$ cat src/rtl/cdb_arbiter_pkg.sv
// Shared widths, bus-source encoding and sizing helpers for the CDB arbiter slice.
package cdb_arbiter_pkg;

    localparam int unsigned DATA_LEN = 32;
    localparam int unsigned ROB_LEN  = 4;

    typedef enum logic {
        CDB_SRC_ALU = 1'b0,
        CDB_SRC_LSB = 1'b1
    } cdb_src_e;

    function automatic int unsigned cnt_width(input int unsigned depth);
        return $clog2(depth + 1);
    endfunction

    function automatic int unsigned ptr_width(input int unsigned depth);
        return (depth > 1) ? $clog2(depth) : 1;
    endfunction

endpackage

$ cat src/rtl/cdb_arbiter_fifo.sv
// In-order holding FIFO for one CDB requester: push/pop/count, async reset, sync flush.
module cdb_fifo
    import cdb_arbiter_pkg::*;
#(
    parameter int unsigned W     = 8,
    parameter int unsigned DEPTH = 2
) (
    input  logic                        clk_i,
    input  logic                        rst_ni,
    input  logic                        flush_i,
    input  logic                        push_i,
    input  logic                        pop_i,
    input  logic [W-1:0]                wdata_i,
    output logic [W-1:0]                rdata_o,
    output logic [cnt_width(DEPTH)-1:0] count_o
);

    localparam int unsigned CNT_W = cnt_width(DEPTH);
    localparam int unsigned PTR_W = ptr_width(DEPTH);

    logic [W-1:0]     mem_q [DEPTH];
    logic [PTR_W-1:0] rd_ptr_q, rd_ptr_d;
    logic [PTR_W-1:0] wr_ptr_q, wr_ptr_d;
    logic [CNT_W-1:0] count_q, count_d;

    // Wrap explicitly so non-power-of-two depths stay modulo DEPTH.
    function automatic logic [PTR_W-1:0] ptr_inc(input logic [PTR_W-1:0] p);
        return (p == PTR_W'(DEPTH - 1)) ? '0 : p + PTR_W'(1);
    endfunction

    always_comb begin
        rd_ptr_d = rd_ptr_q;
        wr_ptr_d = wr_ptr_q;
        count_d  = count_q;
        if (flush_i) begin
            rd_ptr_d = '0;
            wr_ptr_d = '0;
            count_d  = '0;
        end else begin
            if (push_i) wr_ptr_d = ptr_inc(wr_ptr_q);
            if (pop_i)  rd_ptr_d = ptr_inc(rd_ptr_q);
            count_d = count_q + CNT_W'(push_i) - CNT_W'(pop_i);
        end
    end

    always_ff @(posedge clk_i or negedge rst_ni) begin
        if (!rst_ni) begin
            rd_ptr_q <= '0;
            wr_ptr_q <= '0;
            count_q  <= '0;
        end else begin
            rd_ptr_q <= rd_ptr_d;
            wr_ptr_q <= wr_ptr_d;
            count_q  <= count_d;
        end
    end

    always_ff @(posedge clk_i) begin
        if (push_i && !flush_i) mem_q[wr_ptr_q] <= wdata_i;
    end

    assign rdata_o = mem_q[rd_ptr_q];
    assign count_o = count_q;

endmodule

$ cat src/rtl/cdb_arbiter.sv
// Round-robin arbiter sharing the registered CDB between the ALU and the LSB load path.
module cdb_arbiter
    import cdb_arbiter_pkg::*;
#(
    parameter int unsigned DATA_W = DATA_LEN,
    parameter int unsigned ROB_W  = ROB_LEN,
    parameter int unsigned DEPTH  = 2
) (
    input  logic              clk,
    input  logic              reset,
    input  logic              ready,
    input  logic              clear,
    input  logic              alu_flag,
    input  logic [DATA_W-1:0] alu_val,
    input  logic [DATA_W-1:0] alu_jumpto,
    input  logic [ROB_W-1:0]  alu_robpos,
    output logic              alu_stall,
    input  logic              lsb_flag,
    input  logic [DATA_W-1:0] lsb_val,
    input  logic [ROB_W-1:0]  lsb_robpos,
    output logic              lsb_stall,
    output logic              cdb_flag,
    output logic [DATA_W-1:0] cdb_val,
    output logic [DATA_W-1:0] cdb_jumpto,
    output logic [ROB_W-1:0]  cdb_robpos,
    output logic              cdb_src
);

    localparam int unsigned ALU_W = 2 * DATA_W + ROB_W;
    localparam int unsigned LSB_W = DATA_W + ROB_W;
    localparam int unsigned CNT_W = cnt_width(DEPTH);

    logic [CNT_W-1:0]  alu_cnt, lsb_cnt;
    logic [ALU_W-1:0]  alu_head;
    logic [LSB_W-1:0]  lsb_head;
    logic              alu_acc, lsb_acc;
    logic              alu_cand_v, lsb_cand_v;
    logic              grant_alu, grant_lsb;
    logic              alu_push, alu_pop, lsb_push, lsb_pop;
    logic              fifo_flush;
    logic [DATA_W-1:0] alu_c_val, alu_c_jmp, lsb_c_val;
    logic [ROB_W-1:0]  alu_c_rob, lsb_c_rob;

    cdb_src_e          prio_q, prio_d;
    cdb_src_e          src_q, src_d;
    logic              flag_q, flag_d;
    logic [DATA_W-1:0] val_q, val_d;
    logic [DATA_W-1:0] jmp_q, jmp_d;
    logic [ROB_W-1:0]  rob_q, rob_d;

    // Stall depends on registered count only, so a full FIFO refuses input even while popping.
    assign alu_stall = !ready || (alu_cnt == CNT_W'(DEPTH));
    assign lsb_stall = !ready || (lsb_cnt == CNT_W'(DEPTH));
    assign alu_acc   = alu_flag && !alu_stall;
    assign lsb_acc   = lsb_flag && !lsb_stall;

    always_comb begin
        {alu_c_val, alu_c_jmp, alu_c_rob} = (alu_cnt != '0) ? alu_head
                                            : {alu_val, alu_jumpto, alu_robpos};
        {lsb_c_val, lsb_c_rob} = (lsb_cnt != '0) ? lsb_head : {lsb_val, lsb_robpos};
        alu_cand_v = (alu_cnt != '0) || alu_acc;
        lsb_cand_v = (lsb_cnt != '0) || lsb_acc;

        grant_alu = 1'b0;
        grant_lsb = 1'b0;
        if (ready && !clear) begin
            if (alu_cand_v && (!lsb_cand_v || prio_q == CDB_SRC_ALU)) grant_alu = 1'b1;
            else if (lsb_cand_v)                                       grant_lsb = 1'b1;
        end

        // A granted bypass input goes straight to the bus and never enters its FIFO.
        alu_pop    = grant_alu && (alu_cnt != '0);
        lsb_pop    = grant_lsb && (lsb_cnt != '0);
        alu_push   = alu_acc && !clear && !(grant_alu && (alu_cnt == '0));
        lsb_push   = lsb_acc && !clear && !(grant_lsb && (lsb_cnt == '0));
        fifo_flush = ready && clear;

        prio_d = prio_q;
        if (grant_alu)      prio_d = CDB_SRC_LSB;
        else if (grant_lsb) prio_d = CDB_SRC_ALU;

        flag_d = grant_alu || grant_lsb;
        val_d  = val_q;
        jmp_d  = jmp_q;
        rob_d  = rob_q;
        src_d  = src_q;
        if (grant_alu) begin
            val_d = alu_c_val;
            jmp_d = alu_c_jmp;
            rob_d = alu_c_rob;
            src_d = CDB_SRC_ALU;
        end else if (grant_lsb) begin
            val_d = lsb_c_val;
            jmp_d = '0;
            rob_d = lsb_c_rob;
            src_d = CDB_SRC_LSB;
        end
    end

    always_ff @(posedge clk or negedge reset) begin
        if (!reset) begin
            prio_q <= CDB_SRC_ALU;
            flag_q <= 1'b0;
            val_q  <= '0;
            jmp_q  <= '0;
            rob_q  <= '0;
            src_q  <= CDB_SRC_ALU;
        end else begin
            prio_q <= prio_d;
            flag_q <= flag_d;
            val_q  <= val_d;
            jmp_q  <= jmp_d;
            rob_q  <= rob_d;
            src_q  <= src_d;
        end
    end

    cdb_fifo #(.W(ALU_W), .DEPTH(DEPTH)) u_alu_fifo (
        .clk_i   (clk),
        .rst_ni  (reset),
        .flush_i (fifo_flush),
        .push_i  (alu_push),
        .pop_i   (alu_pop),
        .wdata_i ({alu_val, alu_jumpto, alu_robpos}),
        .rdata_o (alu_head),
        .count_o (alu_cnt)
    );

    cdb_fifo #(.W(LSB_W), .DEPTH(DEPTH)) u_lsb_fifo (
        .clk_i   (clk),
        .rst_ni  (reset),
        .flush_i (fifo_flush),
        .push_i  (lsb_push),
        .pop_i   (lsb_pop),
        .wdata_i ({lsb_val, lsb_robpos}),
        .rdata_o (lsb_head),
        .count_o (lsb_cnt)
    );

    assign cdb_flag   = flag_q;
    assign cdb_val    = val_q;
    assign cdb_jumpto = jmp_q;
    assign cdb_robpos = rob_q;
    assign cdb_src    = src_q;

endmodule

$ cat config.mk
export PLATFORM = ihp-sg13g2
export DESIGN_NAME = cdb_arbiter
export DESIGN_NICKNAME = d
export VERILOG_FILES = /design/src/rtl/cdb_arbiter_pkg.sv /design/src/rtl/cdb_arbiter_fifo.sv /design/src/rtl/cdb_arbiter.sv
export SDC_FILE = /design/constraint.sdc
export NUM_CORES = 1
export LEC_CHECK = 0
export BUFFER_PORTS_ARGS = -buffer_cell sg13g2_buf_2
export CAP_MARGIN = 20
export CORE_UTILIZATION = 58
export CTS_CLUSTER_SIZE = 7
export DETAILED_ROUTE_END_ITERATION = 8
export PLACE_DENSITY = 0.82
export RECOVER_POWER = 25
export SYNTH_ARGS = -nofsm -noshare
export SYNTH_HDL_FRONTEND = slang
export SYNTH_SLANG_ARGS = --single-unit
$ cat constraint.sdc
create_clock -name clk -period 1.5 [get_ports clk]
set_input_delay 0.225 -clock clk [delete_from_list [all_inputs] [get_ports clk]]
set_output_delay 0.225 -clock clk [all_outputs]
set_load 0.005 [all_outputs]
Yosys cells after proc, flatten, opt, wreduce, memory -nomap -nowiden
Memory sizes are Yosys's and may differ from the RTL's.
Cells that the tools add are included.
W data, S select, Z words.
{"block": "word_totals", "ff_bits": 79, "mem_bits_rw": 208, "in_bits": 110, "out_inout_bits": 72, "wordCells": 98, "memories": 2}
{"block": "op_classes", "addsub": 8, "eq_ne": 2, "mux": 35, "bitwise_logic": 1, "n_reduce_logical": 38}
{"memory": "u_alu_fifo.mem_q", "depth": 2, "width": 68, "read_ports": 1, "rd_clocked_by_memory_dff": 0, "write_ports": 1, "line": "cdb_arbiter_fifo.sv:21", "rtl": "logic [W-1:0] mem_q [DEPTH];"}
{"memory": "u_lsb_fifo.mem_q", "depth": 2, "width": 36, "read_ports": 1, "rd_clocked_by_memory_dff": 0, "write_ports": 1, "line": "cdb_arbiter_fifo.sv:21"}
{"op": "$mux W32", "count": 4}
{"op": "$mux W68", "count": 1}
{"op": "$mux W36", "count": 1}
{"op": "$mux W1", "count": 25}
{"op": "$logic_and A1 B1 Y1", "count": 15}
{"op": "$reduce_bool A2 Y1", "count": 7}
{"op": "$logic_not A1 Y1", "count": 8}
{"op": "$mux W4", "count": 2}
{"op": "$logic_or A1 B1 Y1", "count": 6}
{"op": "$add A1 B1 Y1 const B", "count": 4}
{"op": "$add A2 B1 Y2", "count": 2}
{"op": "$eq A2 B2 Y1 const B", "count": 2}
{"op": "$logic_not A2 Y1", "count": 2}
{"op": "$mux W2", "count": 2}
{"op": "$sub A2 B1 Y2", "count": 2}
{"op": "$not A1 Y1", "count": 1}

Depth between registers and ports, before layout
Gate-level depths: netlist of run 1.
{"block": "depth", "depth_word": 16, "depth_mapped": 10}

By module
Synthesis of run 1 repeated with hierarchy kept, for this count alone.
{"block": "unflattened", "hier_cells": 1070, "area_unflattened_um2": 24957.6}
{"module": "cdb_fifo (u_alu_fifo)", "n_inst": 1, "cells_per_inst": 387, "area_each_um2": 11292.8}
{"module": "cdb_arbiter", "n_inst": 1, "cells_per_inst": 470, "area_each_um2": 7481.3}
{"module": "cdb_fifo (u_lsb_fifo)", "n_inst": 1, "cells_per_inst": 213, "area_each_um2": 6183.4}

Least setup slack after synthesis of run 1
No wires, ideal clock.
{"block": "synth_timing", "path_kind": "in2reg", "startpoint": "input port ready", "endpoint": "memory u_alu_fifo.mem_q[0][51] (netlist name)", "setup_ns": 0.118, "arrival_ns": 1.156, "required_time_ns": 1.382, "path_slack_ns": 0.226, "cell_stages": 10, "n_path_buf": 5, "cell_sequence": "buf_8 nand2_2 a21o_1 buf_8 o21ai_1 nand3b_1 buf_4 buf_8 buf_16 mux2_1"}
{"block": "synth_between", "elab_chain_cells": 16, "word_cells_on_any_way": 24}
{"item": "start, declared", "line": "cdb_arbiter.sv:11", "rtl": "input logic ready,"}
{"item": "$logic_not A1 Y1", "line": "cdb_arbiter.sv:52, cdb_arbiter.sv:53"}
{"item": "$logic_or A1 B1 Y1", "line": "cdb_arbiter.sv:53", "rtl": "assign lsb_stall = !ready || (lsb_cnt == CNT_W'(DEPTH));"}
{"item": "$logic_not A1 Y1", "line": "cdb_arbiter.sv:55", "rtl": "assign lsb_acc = lsb_flag && !lsb_stall;"}
{"item": "$logic_and A1 B1 Y1", "line": "cdb_arbiter.sv:55"}
{"item": "$logic_or A1 B1 Y1", "line": "cdb_arbiter.sv:62", "rtl": "lsb_cand_v = (lsb_cnt != '0) || lsb_acc;"}
{"item": "$logic_not A1 Y1", "line": "cdb_arbiter.sv:67", "rtl": "if (alu_cand_v && (!lsb_cand_v || prio_q == CDB_SRC_ALU)) grant_alu = 1'b1;"}
{"item": "$logic_or A1 B1 Y1", "line": "cdb_arbiter.sv:67"}
{"item": "$logic_and A1 B1 Y1", "line": "cdb_arbiter.sv:67"}
{"item": "$mux W1", "line": "cdb_arbiter.sv:67"}
{"item": "$mux W1", "line": "cdb_arbiter.sv:66", "rtl": "if (ready && !clear) begin"}
{"item": "$logic_and A1 B1 Y1", "line": "cdb_arbiter.sv:74", "rtl": "alu_push = alu_acc && !clear && !(grant_alu && (alu_cnt == '0));"}
{"item": "$logic_not A1 Y1", "line": "cdb_arbiter.sv:74"}
{"item": "$logic_and A1 B1 Y1", "line": "cdb_arbiter.sv:74"}
{"item": "$logic_and A1 B1 Y1 *", "line": "cdb_arbiter_fifo.sv:59", "rtl": "if (push_i && !flush_i) mem_q[wr_ptr_q] <= wdata_i;"}
{"item": "$mux W1 *", "line": "cdb_arbiter_fifo.sv:59"}
{"item": "$mux W1 (implied by the code) *", "line": "cdb_arbiter_fifo.sv:59"}
{"item": "end, declared", "line": "cdb_arbiter_fifo.sv:21"}
Mark *: on every way between the ends. The rest lies on a longest branch, timed or not.

Worst setup path after layout of run 1
{"block": "layout_timing", "startpoint": "register u_alu_fifo.count_q[1] (netlist: u_alu_fifo.count_o[1])", "endpoint": "register val_q[19] (netlist: cdb_val[19])"}
{"block": "layout_between", "elab_chain_cells": 9, "word_cells_on_any_way": 14}
{"item": "start, declared", "line": "cdb_arbiter_fifo.sv:24", "rtl": "logic [CNT_W-1:0] count_q, count_d;"}
{"item": "start signal, assigned", "line": "cdb_arbiter_fifo.sv:54", "rtl": "count_q <= count_d;"}
{"item": "$eq A2 B2 Y1", "line": "cdb_arbiter.sv:52", "rtl": "assign alu_stall = !ready || (alu_cnt == CNT_W'(DEPTH));"}
{"item": "$logic_or A1 B1 Y1", "line": "cdb_arbiter.sv:52"}
{"item": "$logic_not A1 Y1", "line": "cdb_arbiter.sv:54", "rtl": "assign alu_acc = alu_flag && !alu_stall;"}
{"item": "$logic_and A1 B1 Y1", "line": "cdb_arbiter.sv:54"}
{"item": "$logic_or A1 B1 Y1", "line": "cdb_arbiter.sv:61", "rtl": "alu_cand_v = (alu_cnt != '0) || alu_acc;"}
{"item": "$logic_and A1 B1 Y1", "line": "cdb_arbiter.sv:67"}
{"item": "$mux W1", "line": "cdb_arbiter.sv:67"}
{"item": "$mux W1", "line": "cdb_arbiter.sv:66"}
{"item": "$mux W32 or $reduce_bool A2 Y1 (tied branches)"}
{"item": "end signal, assigned", "line": "cdb_arbiter.sv:111", "rtl": "val_q <= val_d;"}
{"item": "end, declared", "line": "cdb_arbiter.sv:47", "rtl": "logic [DATA_W-1:0] val_q, val_d;"}
Several ways; a longest one is shown, not always the timed one.
A chain may end at the register's enable or synchronous reset.

==> impl_metrics.py, run 1 <==
metrics = {
    "job": {
        "cap_violations": 0,
    },
    "detailed_routing": {
        "metal3_length_um": 21600,
        "dr.pass1.iters": 7,
        "wl_metal2_um": 25800,
        "vias": 10100,
        "drc_errors": 0,
        "viasPerCell": 6.00,
        "finalWirelength_um": 48800,
        "drt_iter0_drc": 522,
        "wl_per_cell_um": 29.0,
        "route.metal4.wl_um": 1400,
        "route.antenna.remaining_nets": 0,
    },
    "die": {
        "start_util": 0.586,
        "row_count": 54,
        "pin_count": 182,
        "fp.coreArea_um2": 41800,
        "well_tap_count": 0,
        "die_w_um": 241,
        "die-area_um2": 57900,
        "fp.dieH_um": 241,
    },
    "grt": {
        "grt_max_degree": 9,
        "track_usage": 0.110,
        "use_metal3": 0.173,
        "grt_pass1_wl_um": 74600,
        "metal4_usage": 0.00219,
        "top_usage_layer": "Metal2",
        "metal2_usage": 0.275,
        "antenna_found_initial": 0,
        "grt_overflow": 0,
        "grt_pass1_vias": 10800,
    },
    "logic_synthesis": {
        "synthTopCellsByCount": "dfrbpq_1 (287), mux2_1 (245), a22oi_1 (145), o21ai_1 (82), inv_1 (79)",
        "synth_seq_cells": 287,
        "synth.avg_cell_area_um2": 21.0,
        "synth_flop_cell": "dfrbpq_1",
        "syn_inst": 1168,
        "post_synth_num_cell_types": 30,
        "synth_most_common_cell": "dfrbpq_1",
        "yosys_warnings": 1,
        "syn_area_um2": 24500,
        "ys_top_cells_by_area": "dfrbpq_1 (57%), mux2_1 (18%), a22oi_1 (6.4%), o21ai_1 (3.0%), a21oi_1 (2.7%)",
        "ys_seq_area_frac": 0.573,
        "synth.top_cell.area_share": 0.573,
        "yosys.area.top_type": "dfrbpq_1",
    },
    "clocking": {
        "worstSkewPairLatency_ns": 0.32,
        "clk_path_buf_depth": 3,
        "htree_num_levels": 3,
        "cts_root_buf": "buf_8",
        "clkTransAtPathRegs_ns": 0.03,
        "numClockSinks": 287,
        "cts_tree": "done",
        "cts_buffers": 50,
    },
    "power": {
        "p_int_mw": 23.6,
        "leakage_nw": 951,
        "power_density_nw_per_um2": 977,
        "peakVddDrop_uv": 16500,
        "switching_share": 0.211,
        "finalPower_mw": 29.9,
        "comb_power_share": 0.202,
        "switchingPower_mw": 6.31,
        "clock_power_share": 0.249,
        "seqPwrFrac": 0.549,
    },
    "min_path": {
        "min_path_type": "in -> reg",
        "hold-path-endpoint": "u_lsb_fifo.mem_q[1][4]$_DFFE_PP_",
        "holdPathStages": 2,
        "min_from": "lsb_val[0]",
    },
    "place": {
        "place_congestion": 0.528,
        "dp_slack_ns": -0.0600,
        "dp_hpwl_um": 36800,
        "portBuffers": 181,
    },
    "layout": {
        "regArea_um2": 14100,
        "syn_to_final_growth_pct": 24.6,
        "multi_input_area_um2": 8910,
        "drive_gt1_frac": 0.190,
        "n_antenna_cell": 0,
        "nFillCells": 1707,
        "fin_nets": 1787,
    },
    "setup_path": {
        "cpMaxStageDelayCell": "dfrbpq_1",
        "r2r_slack_ns": 0.06,
        "crit_path_max_fanout": 8,
        "crit_arrival_ns": 1.62,
        "max_stage_delay_ns": 0.25,
        "startpoint": "u_alu_fifo.count_o[1]$_DFF_PN0_",
        "worstPathCellList": "nor2_2, nand2_2, o21ai_1, buf_1, buf_1, buf_4, buf_1, a22oi_1",
        "rr_startpoint": "u_alu_fifo.count_o[1]$_DFF_PN0_",
        "critPathKind": "reg -> reg",
        "ff2ff_path_depth": 8,
        "start_kind": "flip-flop",
        "end_kind": "flip-flop",
        "crit_buf_inv": 4,
        "cp_data_required_time_ns": 1.68,
        "cpLargestDelayFamily": "buffers and inverters",
        "r2r_end": "cdb_val[19]$_DFFE_PN0P_",
        "crit_top_cell": "buf_1",
    },
    "timing": {
        "period_needed_ns": 1.44,
        "finalWorstSetupSlack_ns": 0.0631,
        "final.period_utilization": 0.958,
        "drv_fanout": 0,
        "skew_ns": 0.0113,
        "setup-violations-final": 0,
        "slew_viol_final": 0,
        "grt_setup_unrepaired": "false",
        "fin_hold_ws_ns": 0.113,
        "max_slew_margin": 0.878,
        "hold_viol_final": 0,
        "fmax_mhz": 696,
        "worst_slew_pin_slew_ns": 0.305,
    },
    "run_status": {
        "status": "finished, final reports clean",
    },
}
area by class of cell:
cell class              instances  area share
clock buffers                  57      0.0782
inverters                      80      0.0143
multi-input cells             705       0.291
flip-flops and latches        287       0.460
tie cells                     208      0.0494
repair buffers                345       0.107
routing by layer:
layer,share of wire,up-vias
Metal4,0.029,2
Metal5,0.00014,-
Metal2,0.53,4653
Metal3,0.44,235
Metal1,-,5201
registers in the layout (all words and copies together) (netlist names), 2 cells and up:
signal,flops
cdb_val,32
u_alu_fifo.mem_q,136
u_lsb_fifo.mem_q,72
u_alu_fifo.count_o,2
u_lsb_fifo.count_o,2
cdb_robpos,4
cdb_jumpto,32
what timing repair did:
item,in CTS,in global routing
setup buffers,0,3
endpoints found under the setup margin,0,106
hold buffers,0,0
endpoints found under the hold margin,0,0
resized for setup,0,17
through the flow:
| step | std cells | setup TNS [ns] | util | area (um^2) |
|---|---|---|---|---|
| after CTS | 1679 | 0 | 0.730 | 30500 |
| after detailed placement | 1622 | -0.656 | 0.673 | 28100 |
| final | 1682 | 0 | 0.731 | 30600 |
| after floorplan | 1375 | 0 | - | 26000 |
| after global placement | 1620 | 0 | 0.672 | 28100 |
| after global routing | 1682 | 0 | 0.731 | 30600 |
cells in the final DEF (no fill, tap or decap), types with 2 or more instances in the layout:
master and instances:
nor3_2 2, buf_1 94, o21ai_1 82, mux2_1 245, buf_8 22, buf_2 217, inv_1 79, nand2_2 2
a21oi_1 72, nor2_1 3, nor3_1 2, buf_4 21, buf_16 48, a22oi_1 145, dfrbpq_1 287, or2_1 37
tiehi 208, nor4_1 2, nand2_1 17, nand2b_1 39, a21o_1 4, and2_1 36, nor2_2 4, nand3_1 6
power groups by stage:
stage	registers [mW]	clock network (mW)	logic [mW]
final	16.4	7.45	6.03
after global placement	16.3	0	5.71
after CTS	16.4	7.47	5.99
after detailed placement	16.4	0	5.90
after global routing	16.7	7.75	6.58
after floorplan	16.0	0	4.03
cells by family (layout without fill, tap and decap cells):
logic type	count (synthesis)	after routing	synth area share
other	1	208	0.000296
buffers and inverters	175	482	0.0644
AND/OR/NAND/NOR	155	155	0.0565
AO/OA/AOI/OAI	304	304	0.124
XOR/XNOR	1	1	0.000592
multiplexers	245	245	0.181
flip-flops	287	287	0.573
worst max path at each step:
stage | endpoint | depth (start not counted) | slack (ns)
after floorplan | u_alu_fifo.mem_q[0][51]$_DFFE_PP_ | 10 | 0.23
final | cdb_val[19]$_DFFE_PN0P_ | 8 | 0.06
after detailed placement | cdb_val[17]$_DFFE_PN0P_ | 9 | -0.06
after CTS | cdb_jumpto[8]$_DFFE_PN0P_ | 8 | 0.01
after global placement | cdb_jumpto[8]$_DFFE_PN0P_ | 9 | 0.05
after global routing | cdb_jumpto[8]$_DFFE_PN0P_ | 8 | 0.005
(Power assumes the default switching activity.)
==> run 2: changes to the inputs <==
==> constraint.sdc (replaced) <==
create_clock -name clk -period 1.5 [get_ports clk]
set_input_delay 0.225 -clock clk [delete_from_list [all_inputs] [get_ports clk]]
set_output_delay 0.225 -clock clk [all_outputs]
set_load 0.05 [all_outputs]
==> run 2 against run 1 <==
Compared with the run above:
- utilization about the same
- critical path depth unchanged
- via count about the same
- wire length about the same
- combinational power up 23%
- design area about the same
- worst hold slack worse by 0.00056 ns
- power up 4.6%
- die area unchanged
- clock power about the same
- cell count unchanged
- fmax about the same
- largest cell class unchanged
==> impl_metrics.py, run 2 (same netlist as run 1, synthesis figures left out) <==
metrics = {
    "power": {
        "clock_power_share": 0.238,
        "power_density_nw_per_um2": 1020,
        "comb_power_share": 0.237,
        "leakage_nw": 951,
        "p_int_mw": 23.6,
        "seqPwrFrac": 0.525,
        "finalPower_mw": 31.2,
        "switchingPower_mw": 7.65,
        "switching_share": 0.245,
        "peakVddDrop_uv": 16500,
    },
    "die": {
        "pin_count": 182,
        "fp.coreArea_um2": 41800,
        "die_w_um": 241,
        "die-area_um2": 57900,
        "start_util": 0.586,
        "row_count": 54,
        "fp.dieH_um": 241,
        "well_tap_count": 0,
    },
    "clocking": {
        "htree_num_levels": 3,
        "worstSkewPairLatency_ns": 0.32,
        "cts_root_buf": "buf_8",
        "clk_path_buf_depth": 3,
        "clkTransAtPathRegs_ns": 0.03,
        "cts_buffers": 50,
        "numClockSinks": 287,
        "cts_tree": "done",
    },
    "grt": {
        "grt_pass1_wl_um": 74600,
        "grt_overflow": 0,
        "track_usage": 0.110,
        "grt_pass1_vias": 10800,
        "grt_max_degree": 9,
        "antenna_found_initial": 0,
    },
    "layout": {
        "layout_common_cells": "dfrbpq_1 (287), mux2_1 (245), buf_2 (218)",
        "drive_gt1_frac": 0.190,
        "final_common_cell": "dfrbpq_1",
        "largest_reg_flops": 136,
        "fin_nets": 1787,
        "n_antenna_cell": 0,
        "syn_to_final_growth_pct": 24.6,
        "nFillCells": 1706,
        "top_register": "u_alu_fifo.mem_q",
        "reg_top3": "u_alu_fifo.mem_q (136), u_lsb_fifo.mem_q (72)",
        "final_area_um2": 30600,
        "fin_util": 0.731,
    },
    "setup_path": {
        "crit_arrival_ns": 1.62,
        "worstPathCellList": "nor2_2, nand2_2, o21ai_1, buf_1, buf_1, buf_4, buf_1, a22oi_1",
        "cpMaxStageDelayCell": "dfrbpq_1",
        "crit_top_cell": "buf_1",
        "crit_path_max_fanout": 8,
        "max_stage_delay_ns": 0.25,
        "cp_data_required_time_ns": 1.68,
        "critPathKind": "reg -> reg",
        "end_kind": "flip-flop",
        "start_kind": "flip-flop",
    },
    "place": {
        "portBuffers": 181,
        "place_area_um2": 28100,
        "dp_hpwl_um": 36800,
        "dp_slack_ns": -0.0600,
        "place_congestion": 0.528,
    },
    "detailed_routing": {
        "drt_iter0_drc": 522,
        "route.metal4.wl_um": 1280,
        "finalWirelength_um": 48800,
        "drc_errors": 0,
        "dr.pass1.iters": 7,
        "vias": 10100,
        "route.antenna.remaining_nets": 0,
        "viasPerCell": 6.00,
        "wl_metal2_um": 25900,
        "wl_per_cell_um": 29.0,
        "metal3_length_um": 21600,
    },
    "run_status": {
        "status": "finished, final reports clean",
    },
    "timing": {
        "grt_setup_unrepaired": "false",
        "hold_viol_final": 0,
        "worst_slew_pin_slew_ns": 0.305,
        "period_needed_ns": 1.44,
        "slew_viol_final": 0,
        "finalWorstSetupSlack_ns": 0.0631,
        "fin_hold_ws_ns": 0.112,
        "drv_fanout": 0,
        "max_slew_margin": 0.878,
        "fmax_mhz": 696,
        "skew_ns": 0.0113,
        "final.period_utilization": 0.958,
        "setup-violations-final": 0,
    },
    "job": {
        "cap_violations": 0,
    },
    "min_path": {
        "min_path_type": "in -> reg",
    },
}
run 2: cell type report:
class                           count  area, um^2  share of cell area
Inverter                           80         437              0.0143
Sequential cell                   287       14100               0.460
Tie cell                          208        1510              0.0494
Clock buffer                       57        2390              0.0782
Multi-Input combinational cell    705        8910               0.291
Timing Repair Buffer              345        3260               0.107
run 2: metal layers:
| metal | global-route usage | part of all wire |
|---|---|---|
| Metal5 | 0 | 0.00014 |
| Metal3 | 0.173 | 0.44 |
| Metal2 | 0.275 | 0.53 |
| Metal4 | 0.00219 | 0.026 |
run 2: final timing paths:
check,from,to,slack (ns),cells past startpoint
worst max register to register,u_alu_fifo.count_o[1]$_DFF_PN0_,cdb_val[19]$_DFFE_PN0P_,0.06,8
worst min register to register,cdb_val[5]$_DFFE_PN0P_,cdb_val[5]$_DFFE_PN0P_,0.30,2
worst max-delay path,u_alu_fifo.count_o[1]$_DFF_PN0_,cdb_val[19]$_DFFE_PN0P_,0.06,8
worst min-delay path,lsb_val[0],u_lsb_fifo.mem_q[1][4]$_DFFE_PP_,0.11,2
max in group asynchronous,reset,cdb_val[5]$_DFFE_PN0P_,0.62,3
min in group asynchronous,reset,cdb_val[28]$_DFFE_PN0P_,0.35,1
run 2: critical path, delay by kind of cell, from the launching register on:
kind	cells	cell delay [ns]
flip-flops	1	0.25
AO/OA/AOI/OAI	2	0.26
AND/OR/NAND/NOR	2	0.24
buffers and inverters	4	0.56
run 2: metrics by stage:
stage	setup TNS, ns	std cells
finish	0	1682
global route	0	1682
CTS	0	1679
detailed placement	-0.656	1622
global placement	0	1620
floorplan	0	1375
run 2: power groups by stage:
stage | Clock (mW) | Sequential (mW) | Combinational, mW
finish | 7.45 | 16.4 | 7.40
global route | 7.75 | 16.7 | 7.95
CTS | 7.47 | 16.4 | 7.36
detailed placement | 0 | 16.4 | 7.27
global placement | 0 | 16.3 | 7.08
floorplan | 0 | 17.3 | 4.04
run 2: what timing repair did:
item | in CTS | in global routing
setup endpoints to repair | 0 | 106
hold endpoints to repair | 0 | 0
setup buffers | 0 | 3
hold buffers | 0 | 0
gates resized for setup | 0 | 17
==> run 3: changes to the inputs <==
==> constraint.sdc (replaced) <==
create_clock -name clk -period 1.45 [get_ports clk]
set_input_delay 0.2175 -clock clk [delete_from_list [all_inputs] [get_ports clk]]
set_output_delay 0.2175 -clock clk [all_outputs]
set_load 0.05 [all_outputs]
==> run 3 against run 2 <==
Compared with the run above:
- global-route usage increased by 0.10 points
- combinational power is 2% higher
- clock power increased by 3.2%
- via count is 0.91% higher
- die area unchanged
- sequential cell count did not move
- clock-buffer cell count stayed put
- critical endpoint is now cdb_jumpto[10]$_DFFE_PN0P_
==> impl_metrics.py, run 3 (same netlist as run 1, synthesis figures left out) <==
metrics = {
    "run_status": {
        "status": "finished, final reports clean",
    },
    "timing": {
        "max_slew_margin": 0.859,
        "grt_setup_unrepaired": "false",
        "period_needed_ns": 1.39,
        "hold_viol_final": 0,
        "worst_slew_pin_slew_ns": 0.353,
        "fmax_mhz": 721,
        "drv_fanout": 0,
        "fin_tns_setup_ns": 0,
        "final.period_utilization": 0.957,
        "skew_ns": 0.00880,
        "slew_viol_final": 0,
        "setup-violations-final": 0,
        "fin_hold_ws_ns": 0.107,
    },
    "die": {
        "well_tap_count": 0,
        "start_util": 0.586,
        "row_count": 54,
        "die_w_um": 241,
        "pin_count": 182,
        "die-area_um2": 57900,
        "fp.dieH_um": 241,
        "fp.coreArea_um2": 41800,
    },
    "job": {
        "cap_violations": 0,
    },
    "detailed_routing": {
        "finalWirelength_um": 49300,
        "drt_iter0_drc": 561,
        "vias": 10200,
        "route.antenna.remaining_nets": 0,
        "viasPerCell": 5.98,
        "drc_errors": 0,
        "dr.pass1.iters": 4,
        "wl_per_cell_um": 29.0,
    },
    "min_path": {
        "holdPathStages": 2,
        "min_from": "lsb_robpos[2]",
        "hold-path-endpoint": "u_lsb_fifo.mem_q[0][2]$_DFFE_PP_",
        "min_path_type": "in -> reg",
    },
    "grt": {
        "grt_pass1_vias": 11000,
        "track_usage": 0.111,
        "grt_overflow": 0,
        "grt_pass1_wl_um": 75800,
        "grt_max_degree": 9,
        "antenna_found_initial": 0,
    },
    "layout": {
        "reg_top3": "u_alu_fifo.mem_q (136), u_lsb_fifo.mem_q (72)",
        "n_antenna_cell": 0,
        "final_common_cell": "dfrbpq_1",
        "drive_gt1_frac": 0.166,
        "fin_cells": 1701,
        "syn_to_final_growth_pct": 24.9,
        "nFillCells": 1701,
        "top_register": "u_alu_fifo.mem_q",
        "layout_common_cells": "dfrbpq_1 (287), mux2_1 (245), tiehi (208)",
        "largest_reg_flops": 136,
        "fin_nets": 1806,
    },
    "setup_path": {
        "critPathKind": "reg -> reg",
        "ff2ff_path_depth": 9,
        "rr_startpoint": "u_lsb_fifo.count_o[0]$_DFF_PN0_",
        "start_kind": "flip-flop",
        "r2r_slack_ns": 0.06,
        "end_kind": "flip-flop",
        "startpoint": "u_lsb_fifo.count_o[0]$_DFF_PN0_",
        "r2r_end": "cdb_jumpto[10]$_DFFE_PN0P_",
        "cp_data_required_time_ns": 1.62,
        "crit_arrival_ns": 1.56,
        "crit_path_max_fanout": 8,
    },
    "power": {
        "finalPower_mw": 32.2,
        "peakVddDrop_uv": 11700,
        "leakage_nw": 951,
        "power_density_nw_per_um2": 1050,
    },
    "place": {
        "portBuffers": 181,
        "place_inst": 1638,
        "dp_hpwl_um": 37000,
        "place_congestion": 0.536,
    },
    "clocking": {
        "postCtsHoldBufs": 0,
        "clk_path_buf_depth": 3,
        "cts_tree": "done",
        "numClockSinks": 287,
        "clkTransAtPathRegs_ns": 0.03,
        "cts_buffers": 50,
        "htree_num_levels": 3,
        "worstSkewPairLatency_ns": 0.32,
        "cts_root_buf": "buf_8",
    },
}
run 3: cell count changes in the layout (fill, tap and decap cells not counted), sizes merged:
cell,change
buf,+19
run 3: worst max-delay path by stage:
stage	to	slack (ns)
after floorplan	u_alu_fifo.mem_q[0][51]$_DFFE_PP_	0.18
after detailed placement	cdb_jumpto[29]$_DFFE_PN0P_	-0.01
final	cdb_jumpto[10]$_DFFE_PN0P_	0.06
after global placement	cdb_jumpto[2]$_DFFE_PN0P_	0.0003
after global routing	u_lsb_fifo.mem_q[0][11]$_DFFE_PP_	0.003
after CTS	cdb_jumpto[10]$_DFFE_PN0P_	0.008
run 3: critical path: stages, from the launching register on:
cell and delay [ns]:
dfrbpq_1 0.19, nor2_2 0.08, a21o_1 0.13, buf_1 0.09
buf_2 0.14, and2_1 0.16, buf_4 0.14, buf_2 0.14
a22oi_1 0.11, o21ai_1 0.07
run 3: timing repair:
action | in CTS | in global routing
setup buffers | 2 | 4
gates resized for setup | 0 | 5
endpoints found under the setup margin | 2 | 38
run 3: per-stage QoR:
step / util / setup slack [ns] / instance area, um^2
6_report: 0.732 / 0.0623 / 30600
5_1_grt: 0.732 / 0.00259 / 30600
4_1_cts: 0.733 / 0.00812 / 30700
3_5_place_dp: 0.675 / -0.0124 / 28200
3_3_place_gp: 0.675 / 0.000299 / 28200
2_1_floorplan: - / 0.183 / 26000
run 3: cell type report:
type                       count  area [um^2]  area share
multi-input combinational    705         8900       0.291
tie                          208         1510      0.0493
clock buffer                  57         2390      0.0780
timing repair buffer         364         3330       0.109
sequential                   287        14100       0.459
inverter                      80          437      0.0143
run 3: power by group:
group	internal, mW	switching (mW)	total [mW]
logic	3.39	4.17	7.56
clock network	5.23	2.46	7.69
registers	15.6	1.34	17.0
run 3: metal layers:
metal,vias up,share of wire,track usage,wire [um]
Metal1,5230,-,-,-
Metal2,4733,0.53,0.276,26000
Metal3,213,0.44,0.176,21900
Metal4,0,0.029,0.00264,1450
Metal5,-,0,0,0
